<file path="src/rtl/bomberman_pkg.sv">
// Shared types and palette constants for the bomberman overlay layers.
package bomberman_pkg;

  localparam logic [7:0] TRANSPARENT = 8'd137;
  localparam logic [7:0] BOMB_IDX    = 8'd20;
  localparam logic [7:0] FLAME_IDX0  = 8'd16;

  typedef enum logic [1:0] {IDLE, ARMED, BLAST} bomb_state_t;

  typedef logic [3:0] cell_t;

  // Unsigned distance between two cells; never wraps through zero.
  function automatic cell_t cell_dist(cell_t a, cell_t b);
    return (a >= b) ? cell_t'(a - b) : cell_t'(b - a);
  endfunction

endpackage

</file>
<file path="src/rtl/pix2cell.sv">
// Combinational pixel-to-cell mapping shared by the overlay layers.
// Pixels left of / above the grid origin are rejected before the
// subtraction result is used, so no wrap-around can alias into the grid.
module pix2cell
  import bomberman_pkg::*;
#(
  parameter int          CELL_LOG2 = 5,
  parameter logic [9:0]  GRID_X0   = 10'd64,
  parameter logic [9:0]  GRID_Y0   = 10'd32,
  parameter int          GRID_W    = 15,
  parameter int          GRID_H    = 13
) (
  input  logic [9:0] spotX,
  input  logic [9:0] spotY,
  output logic       in_grid,
  output cell_t      cx,
  output cell_t      cy
);

  logic [9:0] px, py, colf, rowf;

  assign px   = spotX - GRID_X0;
  assign py   = spotY - GRID_Y0;
  assign colf = px >> CELL_LOG2;
  assign rowf = py >> CELL_LOG2;

  assign in_grid = (spotX >= GRID_X0) && (spotY >= GRID_Y0) &&
                   (int'(colf) < GRID_W) && (int'(rowf) < GRID_H);
  assign cx = colf[3:0];
  assign cy = rowf[3:0];

endmodule

</file>
<file path="src/rtl/flame_layer.sv">
// Bomb / flame overlay layer: one bomb at a time, frame-counted fuse,
// cross-shaped blast, registered palette output (1-cycle pixel latency).
// Optional build macro: FLAME_ANIM_EN cycles the flame through 4 palette
// entries, stepping every 4 frames of the blast.
module flame_layer
  import bomberman_pkg::*;
#(
  parameter int          CELL_LOG2    = 5,
  parameter logic [9:0]  GRID_X0      = 10'd64,
  parameter logic [9:0]  GRID_Y0      = 10'd32,
  parameter int          GRID_W       = 15,
  parameter int          GRID_H       = 13,
  parameter int          FUSE_FRAMES  = 120,
  parameter int          BLAST_FRAMES = 30,
  parameter int          RANGE        = 2
) (
  input  logic       clk,
  input  logic       reset_n,
  input  logic       new_frame,
  input  logic [9:0] spotX,
  input  logic [9:0] spotY,
  input  logic       drop,
  input  logic [3:0] drop_cx,
  input  logic [3:0] drop_cy,
  output logic [7:0] flame_color,
  output logic       busy,
  output logic       exploding
);

  bomb_state_t state;
  logic [7:0]  frame_cnt;
  cell_t       bx, by, cx, cy;
  logic        in_grid, drop_ok, flame_hit;
  logic [7:0]  flame_idx, color_d;

  pix2cell #(
    .CELL_LOG2(CELL_LOG2), .GRID_X0(GRID_X0), .GRID_Y0(GRID_Y0),
    .GRID_W(GRID_W), .GRID_H(GRID_H)
  ) u_pix2cell (
    .spotX(spotX), .spotY(spotY), .in_grid(in_grid), .cx(cx), .cy(cy)
  );

  assign drop_ok = drop && (int'(drop_cx) < GRID_W) && (int'(drop_cy) < GRID_H);

  // Bomb lifecycle FSM; busy/exploding are registered alongside the state.
  always_ff @(posedge clk or negedge reset_n) begin
    if (!reset_n) begin
      state     <= IDLE;
      frame_cnt <= '0;
      bx        <= '0;
      by        <= '0;
      busy      <= 1'b0;
      exploding <= 1'b0;
    end else begin
      case (state)
        IDLE: if (drop_ok) begin
          bx        <= drop_cx;
          by        <= drop_cy;
          frame_cnt <= 8'(FUSE_FRAMES - 1);
          state     <= ARMED;
          busy      <= 1'b1;
        end
        ARMED: if (new_frame) begin
          if (frame_cnt == '0) begin
            frame_cnt <= 8'(BLAST_FRAMES - 1);
            state     <= BLAST;
            exploding <= 1'b1;
          end else begin
            frame_cnt <= frame_cnt - 8'd1;
          end
        end
        BLAST: if (new_frame) begin
          if (frame_cnt == '0) begin
            state     <= IDLE;
            busy      <= 1'b0;
            exploding <= 1'b0;
          end else begin
            frame_cnt <= frame_cnt - 8'd1;
          end
        end
        default: begin
          state     <= IDLE;
          busy      <= 1'b0;
          exploding <= 1'b0;
        end
      endcase
    end
  end

`ifdef FLAME_ANIM_EN
  logic [1:0] phase, sub;

  // Flame animation phase: steps every 4th frame of the blast, restarts per blast.
  always_ff @(posedge clk or negedge reset_n) begin
    if (!reset_n) begin
      phase <= '0;
      sub   <= '0;
    end else if (state == ARMED && new_frame && frame_cnt == '0) begin
      phase <= '0;
      sub   <= '0;
    end else if (state == BLAST && new_frame) begin
      sub <= sub + 2'd1;
      if (sub == 2'd3) phase <= phase + 2'd1;
    end
  end

  assign flame_idx = FLAME_IDX0 + {6'd0, phase};
`else
  assign flame_idx = FLAME_IDX0;
`endif

  assign flame_hit = ((cy == by) && (int'(cell_dist(cx, bx)) <= RANGE)) ||
                     ((cx == bx) && (int'(cell_dist(cy, by)) <= RANGE));

  // Palette selection for the current pixel from the pre-edge state.
  always_comb begin
    color_d = TRANSPARENT;
    if (in_grid) begin
      case (state)
        ARMED: if (cx == bx && cy == by && !frame_cnt[3]) color_d = BOMB_IDX;
        BLAST: if (flame_hit) color_d = flame_idx;
        default: color_d = TRANSPARENT;
      endcase
    end
  end

  // Output register keeps this layer aligned with its sibling layers.
  always_ff @(posedge clk or negedge reset_n) begin
    if (!reset_n) flame_color <= TRANSPARENT;
    else          flame_color <= color_d;
  end

endmodule

</file>
<file path="config.mk">
export PLATFORM = ihp-sg13g2
export DESIGN_NAME = flame_layer
export DESIGN_NICKNAME = d
export VERILOG_FILES = /design/src/rtl/bomberman_pkg.sv /design/src/rtl/pix2cell.sv /design/src/rtl/flame_layer.sv
export SDC_FILE = /design/constraint.sdc
export NUM_CORES = 1
export LEC_CHECK = 0
export BUFFER_PORTS_ARGS = -buffer_cell sg13g2_buf_4
export CORE_UTILIZATION = 60
export DETAILED_ROUTE_END_ITERATION = 16
export GPL_TIMING_DRIVEN = 0
export HOLD_SLACK_MARGIN = 0.03
export PLACE_DENSITY_LB_ADDON = 0.2
export SETUP_SLACK_MARGIN = 0.02
export SLEW_MARGIN = 10
export SYNTH_ARGS = -nofsm -noshare
export SYNTH_HDL_FRONTEND = slang
export SYNTH_SLANG_ARGS = --single-unit
</file>
<file path="constraint.sdc">
create_clock -name clk -period 2.9 [get_ports clk]
set_input_delay 0.87 -clock clk [delete_from_list [all_inputs] [get_ports clk]]
set_output_delay 0.87 -clock clk [all_outputs]
set_load 0.01 [all_outputs]
</file>
* Word level (Yosys, flattened, before mapping)
Index checks and enable logic that the tools add are counted.
** Operators by class
- Reductions and logical operators :: 19
- Add/sub/neg operators :: 7
- Magnitude comparators :: 10
- Eq/ne operators :: 10
- Mux-type cells :: 25
- Bitwise logic cells :: 2
** Operators by type and width (count)
- 8-bit 2-to-1 mux :: 8
- 8-bit one-hot mux with 3 select lines :: 1
- 8-bit one-hot mux with 2 select lines :: 1
- 4-bit subtractor :: 4
- 5-bit AND reduction :: 3
- 2-bit inequality test, second input constant :: 6
- 10-bit by 6-bit >= comparator with 1-bit output, second input constant :: 1
- 10-bit by 7-bit >= comparator with 1-bit output, second input constant :: 1
- 5-bit by 4-bit < comparator with 1-bit output, second input constant :: 2
- 2-bit 2-to-1 mux :: 5
- 10-bit by 6-bit subtractor with 10-bit output, second input constant :: 1
- 10-bit by 7-bit subtractor with 10-bit output, second input constant :: 1
- 1-bit logical AND :: 9
- 4-bit == test :: 2
- 4-bit >= comparator :: 2
- 4-bit by 2-bit less-or-equal comparator with 1-bit output, second input constant :: 2
- 8-bit logical NOT :: 1
- 4-bit < comparator, second input constant :: 2
- 4-bit 2-to-1 mux :: 2
- 8-bit by 1-bit subtractor with 8-bit output, second input constant :: 1
- 1-bit one-hot mux with 3 select lines :: 2
- 2-bit one-hot mux with 3 select lines :: 1
- 1-bit 2-to-1 mux :: 5
- 4-bit AND reduction :: 1
- 8 further kinds :: 9
** Storage, ports and cells
- Register bits after elaboration :: 28
- Bits of input ports :: 32
- Output and inout port bits :: 10

* Longest topological paths before layout
Gate-level depths: netlist of run 1.
- Depth in word-level cells :: 9
- Depth in mapped cells :: 10
- Depth with buffers taken out :: 7

* Cells and area by module
From an unflattened synthesis of run 1, not the netlist that was laid out.
** Second synthesis, totals
- Cells, all modules :: 238
- Area, all modules :: 3245.6 sq um
** Modules (own cells, without submodules)
- flame_layer :: seq. area each 1126.7 sq um, instances 1, area an instance 3037.0 sq um, cells an instance 221
- pix2cell :: seq. area each 0.0 sq um, instances 1, area an instance 208.7 sq um, cells an instance 17

* Worst setup path before layout of run 1
OpenSTA, ideal clock, no wires.
- Kind :: in2reg
- Start :: input port spotX[7]
- End :: register flame_color[3]
- Setup slack :: 0.899 ns
- Buffers on the path :: 1
- Data arrival time :: 1.885 ns
- Data required time :: 2.784 ns
- Stages on the path :: 8
- Cells stage by stage :: buf_8 nor3_1 mux2_1 nor4_1 nand2_1 or4_1 nor3_1 or3_1
** Between the ends
- Word-level cells in the longest chain between the ends :: 9
- Elaborated cells on any way between the ends :: 21
** RTL lines
- start, declared :: RTL line flame_layer.sv:20 : input logic [9:0] spotX,
- 10-bit by 7-bit subtractor with 10-bit output :: RTL line pix2cell.sv:22 : assign px = spotX - GRID_X0;
- 4-bit subtractor or 4-bit >= comparator (tied branches) :: RTL line bomberman_pkg.sv:14 : return (a >= b) ? cell_t'(a - b) : cell_t'(b - a);
- 4-bit 2-to-1 mux :: RTL line bomberman_pkg.sv:14
- 4-bit by 2-bit less-or-equal comparator with 1-bit output :: RTL line flame_layer.sv:112 : assign flame_hit = ((cy == by) && (int'(cell_dist(cx, bx)) <= RANGE)) ||
- 1-bit logical AND :: RTL line flame_layer.sv:112
- 1-bit logical OR :: RTL line flame_layer.sv:112
- 8-bit 2-to-1 mux :: RTL line flame_layer.sv:121 : BLAST: if (flame_hit) color_d = flame_idx;
- 8-bit one-hot mux with 2 select lines :: RTL line flame_layer.sv:119 : case (state)
- 8-bit 2-to-1 mux (*) :: RTL line flame_layer.sv:118 : if (in_grid) begin
- end signal, assigned :: RTL line flame_layer.sv:130 : else flame_color <= color_d;
- end, declared :: RTL line flame_layer.sv:25 : output logic [7:0] flame_color,
Every way passes the cells marked *; elsewhere a longest branch is shown, timed or not.
A chain may end at the register's enable or synchronous reset.

* Final worst setup path of run 1
- Start :: input port drop_cx[0]
- End :: register frame_cnt[6]
** Between the ends
- Word-level cells in the longest chain between the ends :: 5
** RTL lines
- start, declared :: RTL line flame_layer.sv:23 : input logic [3:0] drop_cx,
- 4-bit < comparator :: RTL line flame_layer.sv:43 : assign drop_ok = drop && (int'(drop_cx) < GRID_W) && (int'(drop_cy) < GRID_H);
- 1-bit logical AND (2 in series) :: RTL line flame_layer.sv:43
- 2-bit inequality test (no line)
- 5-bit AND reduction (no line)
- end signal, assigned :: RTL line flame_layer.sv:59 : frame_cnt <= 8'(FUSE_FRAMES - 1);
- end signal, assigned :: RTL line flame_layer.sv:65 : frame_cnt <= 8'(BLAST_FRAMES - 1);
- end signal, assigned :: RTL line flame_layer.sv:69 : frame_cnt <= frame_cnt - 8'd1;
- end, declared :: RTL line flame_layer.sv:31 : logic [7:0] frame_cnt;
Every way passes these cells.

==> impl_metrics.py, run 1 <==
metrics = {
    "clock_tree": {
        "cts_tree": "built",
        "cts_resized": 0,
        "clock_latency_ns": 0.19,
        "htree_num_levels": 2,
        "postCtsHoldBufs": 0,
        "cts_inserted_buffers": 5,
        "clockRootBuffer": "buf_4",
        "clk_path_buf_depth": 2,
        "clk_pin_slew_ns": 0.04,
        "cts_setup_buffers": 0,
        "clock_sinks": 23,
    },
    "detailed_routing": {
        "drt_iter0_drc": 121,
        "drc": 0,
        "vias_per_cell": 6.431,
        "wirelength_um": 7342,
        "wl_per_cell_um": 22.94,
        "antenna_left": 0,
        "dr.pass1.iters": 4,
        "vias": 2058,
    },
    "logic_synthesis": {
        "synth_cell_types": 38,
        "synth_area_um2": 3649,
        "netlist_instances": 267,
        "synth_common_cells": "o21ai_1, dfrbpq_1, a21oi_1",
        "syn_avg_cell_area_um2": 13.67,
        "ys_ff_latch": 23,
        "synth_top_area_cell": "dfrbpq_1",
        "synth_warnings": 1,
        "ys.flop_type": "dfrbpq_1",
        "yosysTopAreaCellShare": 0.3088,
        "synth.most_common_cell": "o21ai_1",
        "synth_area_leaders": "dfrbpq_1, o21ai_1, mux2_1",
        "seq_area_frac_synth": 0.3088,
    },
    "setup_path": {
        "r2r_end": "frame_cnt[6]$_DFFE_PN0P_",
        "reg2reg_from": "state[1]$_DFFE_PN0P_",
        "start_kind": "input pin",
        "path_max_fanout": 8,
        "r2r_setup_slack_ns": 1.14,
        "path_class": "in -> reg",
        "r2r_cells": 12,
        "critPathRequiredTime_ns": 2.97,
        "cp-end-kind": "register",
        "cp.arrival_ns": 2.31,
    },
    "sta": {
        "finClkSkew_ns": 0.005408,
        "layout_setup_ws_ns": 0.6647,
        "drv_slew": 0,
        "slew_headroom": 0.9017,
        "finalSetupViolCount": 0,
        "setup_tns_ns": 0,
        "drv_fanout": 0,
        "fin_crit_sh": 0.7708,
        "rsz0062_at_grt": "no",
        "hold_viol": 0,
        "clock.fmax_mhz": 447.4,
        "worstMarginPinSlew_ns": 0.2465,
        "post-route-min-period_ns": 2.235,
    },
    "power_and_ir_drop": {
        "p_leak_nw": 125.0,
        "p_per_area_nw_per_um2": 259.7,
        "ir_worst_vdd_mv": 3.280,
        "finalPower_w": 0.001103,
    },
    "min_path": {
        "hold_start": "frame_cnt[7]$_DFFE_PN0P_",
        "hold_path_end": "frame_cnt[7]$_DFFE_PN0P_",
        "hp-class": "reg -> reg",
        "min_path_cells": 2,
    },
    "run_status": {
        "status": "complete, no violations",
    },
    "floorplanning": {
        "fp.dieW_um": 113.0,
        "die_h_um": 113.0,
        "start_util": 0.6245,
        "rows": 20,
        "design.core.area_um2": 5842,
        "boundaryPins": 42,
        "tapCellCount": 0,
        "die_area_um2": 12760,
    },
    "layout": {
        "n_antenna_cell": 0,
        "area.growth.synth_to_final_pct": 16.46,
        "final_util": 0.7273,
        "num-fill-cells": 293,
        "drive_gt1_frac": 0.1813,
        "nNetsFinal": 353,
    },
    "placement": {
        "gp_congestion": 0.4698,
        "place.detailed.hpwl_um": 6015,
        "portBuffers": 25,
        "place_worst_setup_slack_ns": 0.4585,
    },
    "grt": {
        "grt_pass1_wl_um": 12070,
        "grt_start_max_net_pins": 9,
        "grt_pass1_vias": 2014,
        "antenna_found_initial": 0,
        "gr-usage-all-layers": 0.08357,
        "gr-total-overflow": 0,
    },
    "run": {
        "maxCapViolCount": 0,
    },
}
kinds of logic (layout without fill, tap and decap cells):
family,Yosys count,count (layout),share of synthesized area
simple gates,119,119,0.3148
compound gates,75,75,0.2068
buf+inv,34,85,0.09797
flops,23,23,0.3088
mux,10,10,0.04973
xor+xnor,5,5,0.01989
other cells,1,3,0.001989
flip-flops by register name, summed over array words and instances (netlist names):
name,cells
busy,1
bx,4
by,4
exploding,1
flame_color,3
frame_cnt,8
state,2
metal layers:
| layer | wire (um) | GRT usage |
|---|---|---|
| Metal5 | 0 | 0 |
| Metal2 | 3900 | 0.2283 |
| Metal3 | 2924 | 0.1145 |
| Metal4 | 517 | 0.006459 |
report_power, final:
group	total (W)	internal, W	switching (W)
clock network	0.000137	0.0000647	0.0000719
registers	0.000581	0.000534	0.0000466
logic	0.000386	0.000184	0.000202
metrics by stage:
stage | cell area (um2) | instances | hold slack, ns
6_report | 4249 | 320 | 0.3026
5_1_grt | 4249 | 320 | 0.3274
4_1_cts | 4249 | 320 | 0.3078
3_5_place_dp | 4171 | 314 | 0.2945
3_3_place_gp | 4026 | 294 | 0.2770
2_1_floorplan | 3663 | 269 | 0.2661
cells in the final DEF (no fill, tap or decap), drive strengths merged:
cell type / instances
dfrbpq: 23
nor3: 12
inv: 14
or3: 2
nand2b: 15
nor2: 19
nand4: 4
nand3: 2
o21ai: 36
and3: 2
a21o: 10
a221oi: 4
xnor2: 3
a22oi: 8
nand3b: 4
mux2: 10
a21oi: 17
buf: 71
and4: 2
or2: 9
tielo: 3
nor2b: 16
nand2: 16
nor4: 8
xor2: 2
or4: 3
and2: 5
worst max path at each step:
stage | end | cells after the start | start | slack, ns
2_1_floorplan | flame_color[3]$_DFF_PN1_ | 8 | spotX[7] | 0.90
3_3_place_gp | flame_color[3]$_DFF_PN1_ | 8 | spotX[7] | 0.77
3_5_place_dp | frame_cnt[6]$_DFFE_PN0P_ | 12 | drop_cx[0] | 0.46
4_1_cts | frame_cnt[6]$_DFFE_PN0P_ | 12 | drop_cx[0] | 0.67
5_1_grt | frame_cnt[6]$_DFFE_PN0P_ | 12 | drop_cx[0] | 0.55
6_report | frame_cnt[6]$_DFFE_PN0P_ | 12 | drop_cx[0] | 0.66
final cells by class:
class	count	area, um2	share of cell area
tie cells	3	21.77	0.005124
clock inverters	1	5.443	0.001281
inverters	13	70.76	0.01665
flip-flops and latches	23	1127	0.2652
repair buffers	45	508.0	0.1196
plain buffers	21	286.7	0.06746
clock buffers	5	72.58	0.01708
multi-input cells	209	2157	0.5077
critical path, cell delays in order:
cell and delay [ns]:
buf_4 0.06, nand4_1 0.05, and3_2 0.17, nor2b_2 0.13, buf_8 0.09, buf_1 0.18
o21ai_1 0.14, buf_8 0.10, buf_1 0.14, nand2b_2 0.19, o21ai_1 0.13, o21ai_1 0.06
(Power assumes the default switching activity.)
==> inputs of run 2 (changes only) <==
- CORE_UTILIZATION: 60 -> 52
- clock period: 2.9 -> 2 ns (I/O delays scaled with it)
==> run 2 against run 1 <==
Net effect: sequential share of layout area is essentially flat; global-route usage shrank 1.4 points; flip-flop and latch count unchanged; non-clock buffer count fell by 1; power rose by 44%.
==> impl_metrics.py, run 2 (synthesis gave the netlist of run 1 again) <==
metrics = {
    "setup_path": {
        "critPathRequiredTime_ns": 2.07,
        "path_common_cell": "o21ai_1",
        "path_class": "in -> reg",
        "path_cells": "buf_4 -> nand4_1 -> and3_2 -> nor2b_2 -> buf_8 -> buf_1 -> o21ai_1 -> buf_8 -> buf_2 -> nand2b_2 -> o21ai_1 -> o21ai_1",
        "path_max_fanout": 8,
        "cp_slowest_stage_delay_ns": 0.18,
        "critical-path-slowest-cell": "buf_1",
        "reg2reg_from": "state[1]$_DFFE_PN0P_",
        "cp-end-kind": "register",
        "cp_top_family": "buffers and inverters",
        "start_kind": "input pin",
        "cp_num_buf_inv": 5,
        "cp.arrival_ns": 1.94,
        "crit_start": "drop_cx[0]",
    },
    "grt": {
        "gr-total-overflow": 0,
        "grt_pass1_vias": 1941,
        "grt_start_max_net_pins": 9,
        "grt_pass1_wl_um": 11390,
        "gr-usage-all-layers": 0.06912,
        "antenna_found_initial": 0,
    },
    "floorplanning": {
        "die_h_um": 118.8,
        "die_area_um2": 14110,
        "rows": 21,
        "design.core.area_um2": 6592,
        "fp.dieW_um": 118.8,
        "start_util": 0.5535,
        "boundaryPins": 42,
        "tapCellCount": 0,
    },
    "detailed_routing": {
        "vias_per_cell": 6.157,
        "wl_per_cell_um": 21.49,
        "drc": 0,
        "dr.pass1.iters": 4,
        "vias": 1964,
        "antenna_left": 0,
        "drt_iter0_drc": 91,
        "wirelength_um": 6855,
    },
    "clock_tree": {
        "clk_path_buf_depth": 2,
        "cts_setup_buffers": 0,
        "clk_pin_slew_ns": 0.05,
        "clock_latency_ns": 0.19,
        "cts_inserted_buffers": 5,
        "cts_tree": "built",
        "clock_sinks": 23,
        "clockRootBuffer": "buf_4",
        "cts_resized": 0,
        "postCtsHoldBufs": 0,
        "htree_num_levels": 2,
    },
    "power_and_ir_drop": {
        "finalPower_w": 0.001586,
        "p_per_area_nw_per_um2": 373.8,
        "ir_worst_vdd_mv": 4.677,
        "p_leak_nw": 168.9,
    },
    "layout": {
        "nNetsFinal": 352,
        "mostFrequentLayoutCells": "o21ai_1, buf_4, buf_1",
        "n_antenna_cell": 0,
        "num-fill-cells": 365,
        "max_flop_register": "frame_cnt",
        "final_cell_area_um2": 4244,
        "largest_reg_flops": 8,
        "area.growth.synth_to_final_pct": 16.31,
        "final_util": 0.6438,
        "reg_top3": "frame_cnt x8, bx x4, by x4",
        "final_common_cell": "o21ai_1",
        "drive_gt1_frac": 0.1850,
    },
    "sta": {
        "fin_hold_ws_ns": 0.2991,
        "worstMarginPinSlew_ns": 0.2509,
        "post-route-min-period_ns": 1.866,
        "clock.fmax_mhz": 535.8,
        "finClkSkew_ns": 0.004153,
        "finalSetupViolCount": 0,
        "hold_viol": 0,
        "rsz0062_at_grt": "no",
        "fin_crit_sh": 0.9332,
        "slew_headroom": 0.8999,
        "layout_setup_ws_ns": 0.1337,
        "drv_slew": 0,
        "drv_fanout": 0,
    },
    "placement": {
        "place.detailed.hpwl_um": 5713,
        "place_worst_setup_slack_ns": -0.1204,
        "gp_congestion": 0.4577,
        "portBuffers": 25,
        "place_area_um2": 4164,
    },
    "min_path": {
        "hp-class": "reg -> reg",
        "hold_start": "frame_cnt[7]$_DFFE_PN0P_",
    },
    "run": {
        "maxCapViolCount": 0,
    },
    "run_status": {
        "status": "complete, no violations",
    },
}
-- run 2: cell count changes in the layout (fill, tap and decap cells not counted), sizes merged --
cell,delta
buf,-1
-- run 2: worst paths after layout --
path | endpoint | slack, ns | cells after the start
setup reg to reg | frame_cnt[6]$_DFFE_PN0P_ | 0.35 | 12
min in group asynchronous | flame_color[4]$_DFF_PN0_ | 0.59 | 1
hold reg to reg | frame_cnt[7]$_DFFE_PN0P_ | 0.30 | 2
setup / recovery | frame_cnt[6]$_DFFE_PN0P_ | 0.13 | 12
hold / removal | frame_cnt[7]$_DFFE_PN0P_ | 0.30 | 2
max in group asynchronous | state[1]$_DFFE_PN0P_ | 0.84 | 3
-- run 2: worst min-delay path, stage by stage (launching register included) --
cell	delay [ns]
dfrbpq_1	0.20
inv_1	0.04
a21oi_1	0.03
-- run 2: final cells by class --
type                    count  area (um2)  area share
tie cells                   3       21.77    0.005130
plain buffers              21       286.7     0.06755
clock buffers               5       72.58     0.01710
repair buffers             44       502.6      0.1184
multi-input cells         209        2157      0.5083
flip-flops and latches     23        1127      0.2655
clock inverters             1       5.443    0.001283
inverters                  13       70.76     0.01667
-- run 2: per-layer routing --
metal / routed length, um / global-route usage / up-vias
Metal5: 0 / 0 / -
Metal3: 2928 / 0.1033 / 56
Metal1: - / - / 1050
Metal2: 3673 / 0.1830 / 858
Metal4: 253 / 0 / 0
-- run 2: per-stage QoR --
step | cells | setup TNS (ns)
floorplan | 269 | 0
global placement | 294 | 0
detailed placement | 313 | -0.4637
CTS | 319 | 0
global route | 319 | 0
finish | 319 | 0
-- run 2: where the power goes --
part | total (W) | switching [W] | internal [W]
registers | 0.000837 | 0.0000629 | 0.000774
logic | 0.000552 | 0.000285 | 0.000267
clock network | 0.000197 | 0.000104 | 0.0000938
total | 0.00159 | 0.000451 | 0.00113
==> inputs of run 3 (changes only) <==
- CTS_BUF_LIST: unset -> sg13g2_buf_16
==> run 3 against run 2 <==
Net effect: clock power grew to 2.6 times the previous value; final cell count increased by 0.31%; sequential share of layout area shrank 1.1 points; sequential power rose by 0.5%; largest cell class unchanged; power grew 20%; largest power group unchanged; worst setup slack got worse by 0.015 ns; critical endpoint is now flame_color[4]$_DFF_PN0_; hold slack got worse by 0.0063 ns; first-iteration DRC count rose by 34%.
==> impl_metrics.py, run 3 (synthesis gave the netlist of run 1 again) <==
metrics = {
    "run_status": {
        "status": "complete, no violations",
    },
    "power_and_ir_drop": {
        "p_sw_frac": 0.2602,
        "netSwitchingPower_w": 0.0004968,
        "p_per_area_nw_per_um2": 432.0,
        "internal_power_w": 0.001412,
        "p_leak_nw": 166.2,
        "p_comb_frac": 0.293,
        "ir_worst_vdd_mv": 4.582,
        "p_seq_frac": 0.441,
        "clock_power_share": 0.266,
    },
    "floorplanning": {
        "die_h_um": 118.8,
        "start_util": 0.5535,
        "rows": 21,
        "die_area_um2": 14110,
        "fp.dieW_um": 118.8,
        "design.core.area_um2": 6592,
        "tapCellCount": 0,
        "boundaryPins": 42,
    },
    "run": {
        "maxCapViolCount": 0,
    },
    "sta": {
        "drv_fanout": 0,
        "rsz0062_at_grt": "no",
        "finClkSkew_ns": 0.001954,
        "drv_slew": 0,
        "setup_tns_ns": 0,
        "finalSetupViolCount": 0,
        "worstMarginPinSlew_ns": 0.2425,
        "hold_viol": 0,
        "fin_crit_sh": 0.9405,
        "fin_hold_ws_ns": 0.2928,
        "clock.fmax_mhz": 531.6,
        "post-route-min-period_ns": 1.881,
        "slew_headroom": 0.9033,
    },
    "grt": {
        "gr-total-overflow": 0,
        "grt_pass1_vias": 1934,
        "grt_pass1_wl_um": 11480,
        "antenna_found_initial": 0,
        "gr-usage-all-layers": 0.07014,
        "grt_start_max_net_pins": 9,
    },
    "layout": {
        "reg_top3": "frame_cnt x8, bx x4, by x4",
        "final_common_cell": "o21ai_1",
        "nNetsFinal": 353,
        "area.growth.synth_to_final_pct": 21.13,
        "largest_reg_flops": 8,
        "n_antenna_cell": 0,
        "final_util": 0.6705,
        "stdcell_count": 320,
        "max_flop_register": "frame_cnt",
        "drive_gt1_frac": 0.1938,
        "final_cell_area_um2": 4420,
        "mostFrequentLayoutCells": "o21ai_1, buf_4, buf_1",
    },
    "setup_path": {
        "path_class": "in -> reg",
        "cp_slowest_stage_delay_ns": 0.17,
        "path_cells": "buf_4 -> buf_2 -> buf_1 -> buf_2 -> buf_1 -> a221oi_1 -> buf_2 -> nand3b_1 -> nand4_1 -> nor3_1 -> or3_1",
        "critical-path-slowest-cell": "a221oi_1",
        "path_common_cell": "buf_2",
        "cp-end-kind": "register",
        "start_kind": "input pin",
        "critPathRequiredTime_ns": 2.02,
        "path_max_fanout": 8,
        "cp.arrival_ns": 1.90,
        "r2r_setup_slack_ns": 0.41,
    },
    "clock_tree": {
        "cts_tree": "built",
        "clock_sinks": 23,
        "clk_path_buf_depth": 2,
        "clk_pin_slew_ns": 0.02,
        "htree_num_levels": 2,
        "cts_inserted_buffers": 5,
        "clockRootBuffer": "buf_16",
        "clock_latency_ns": 0.13,
        "postCtsHoldBufs": 0,
    },
    "placement": {
        "dp.cells": 313,
        "place_area_um2": 4164,
        "place.detailed.hpwl_um": 5713,
        "portBuffers": 25,
        "gp_congestion": 0.4577,
    },
    "detailed_routing": {
        "drc": 0,
        "wl_per_cell_um": 21.92,
        "wirelength_um": 7015,
        "antenna_left": 0,
        "dr.pass1.iters": 4,
        "drt_iter0_drc": 122,
        "vias_per_cell": 6.169,
        "vias": 1974,
    },
    "min_path": {
        "hp-class": "reg -> reg",
    },
}
## run 3: changes by cell type in the layout (fill, tap and decap cells not counted), sizes merged
cell  delta
buf      +1
## run 3: what timing repair did
item                                    in CTS  in global routing
endpoints found under the setup margin       1                  5
resized for setup                            1                  2
setup buffers                                0                  1
pin swaps                                    0                  1
gates cloned                                 0                  0
## run 3: final timing paths
check | from | end | depth (start not counted)
worst max-delay path | spotX[6] | flame_color[4]$_DFF_PN0_ | 11
worst min register to register | frame_cnt[7]$_DFFE_PN0P_ | frame_cnt[7]$_DFFE_PN0P_ | 2
max in group asynchronous | reset_n | bx[2]$_DFFE_PN0P_ | 3
min in group asynchronous | reset_n | flame_color[4]$_DFF_PN0_ | 1
worst min-delay path | frame_cnt[7]$_DFFE_PN0P_ | frame_cnt[7]$_DFFE_PN0P_ | 2
worst max register to register | state[1]$_DFFE_PN0P_ | frame_cnt[6]$_DFFE_PN0P_ | 12
## run 3: layout make-up
type | instances | area, um2
Clock inverter | 1 | 5.443
Multi-Input combinational cell | 209 | 2168
Timing Repair Buffer | 45 | 513.5
Buffer | 21 | 286.7
Clock buffer | 5 | 226.8
Fill cell | 336 | 2172
Inverter | 13 | 70.76
Sequential cell | 23 | 1127
Tie cell | 3 | 21.77
## run 3: power groups by stage
stage | Clock, W | Combinational, W | Sequential, W
after floorplan | 0 | 0.000407 | 0.000829
after global placement | 0 | 0.000512 | 0.000841
after detailed placement | 0 | 0.000547 | 0.000845
after CTS | 0.000514 | 0.000550 | 0.000841
after global routing | 0.000530 | 0.000619 | 0.000854
final | 0.000508 | 0.000560 | 0.000841
## run 3: through the flow
step                      setup WS (ns)  power (W)
final                            0.1190   0.001909
after detailed placement        -0.1204   0.001392
after floorplan                  0.2689   0.001237
after global placement           0.1458   0.001353
after global routing            0.03979   0.002004
after CTS                       0.07157   0.001905
## run 3: layer usage
metal | track usage | vias up | routed length, um
Metal5 | 0 | - | 0
Metal4 | 0 | 0 | 228
Metal3 | 0.1031 | 49 | 2959
Metal2 | 0.1881 | 870 | 3827
Metal1 | - | 1055 | -
## run 3: worst max-delay path, delay by kind of cell
| kind | cells | cell delay, ns |
|---|---|---|
| buffers and inverters | 6 | 0.66 |
| AO/OA/AOI/OAI | 1 | 0.17 |
| AND/OR/NAND/NOR | 4 | 0.46 |
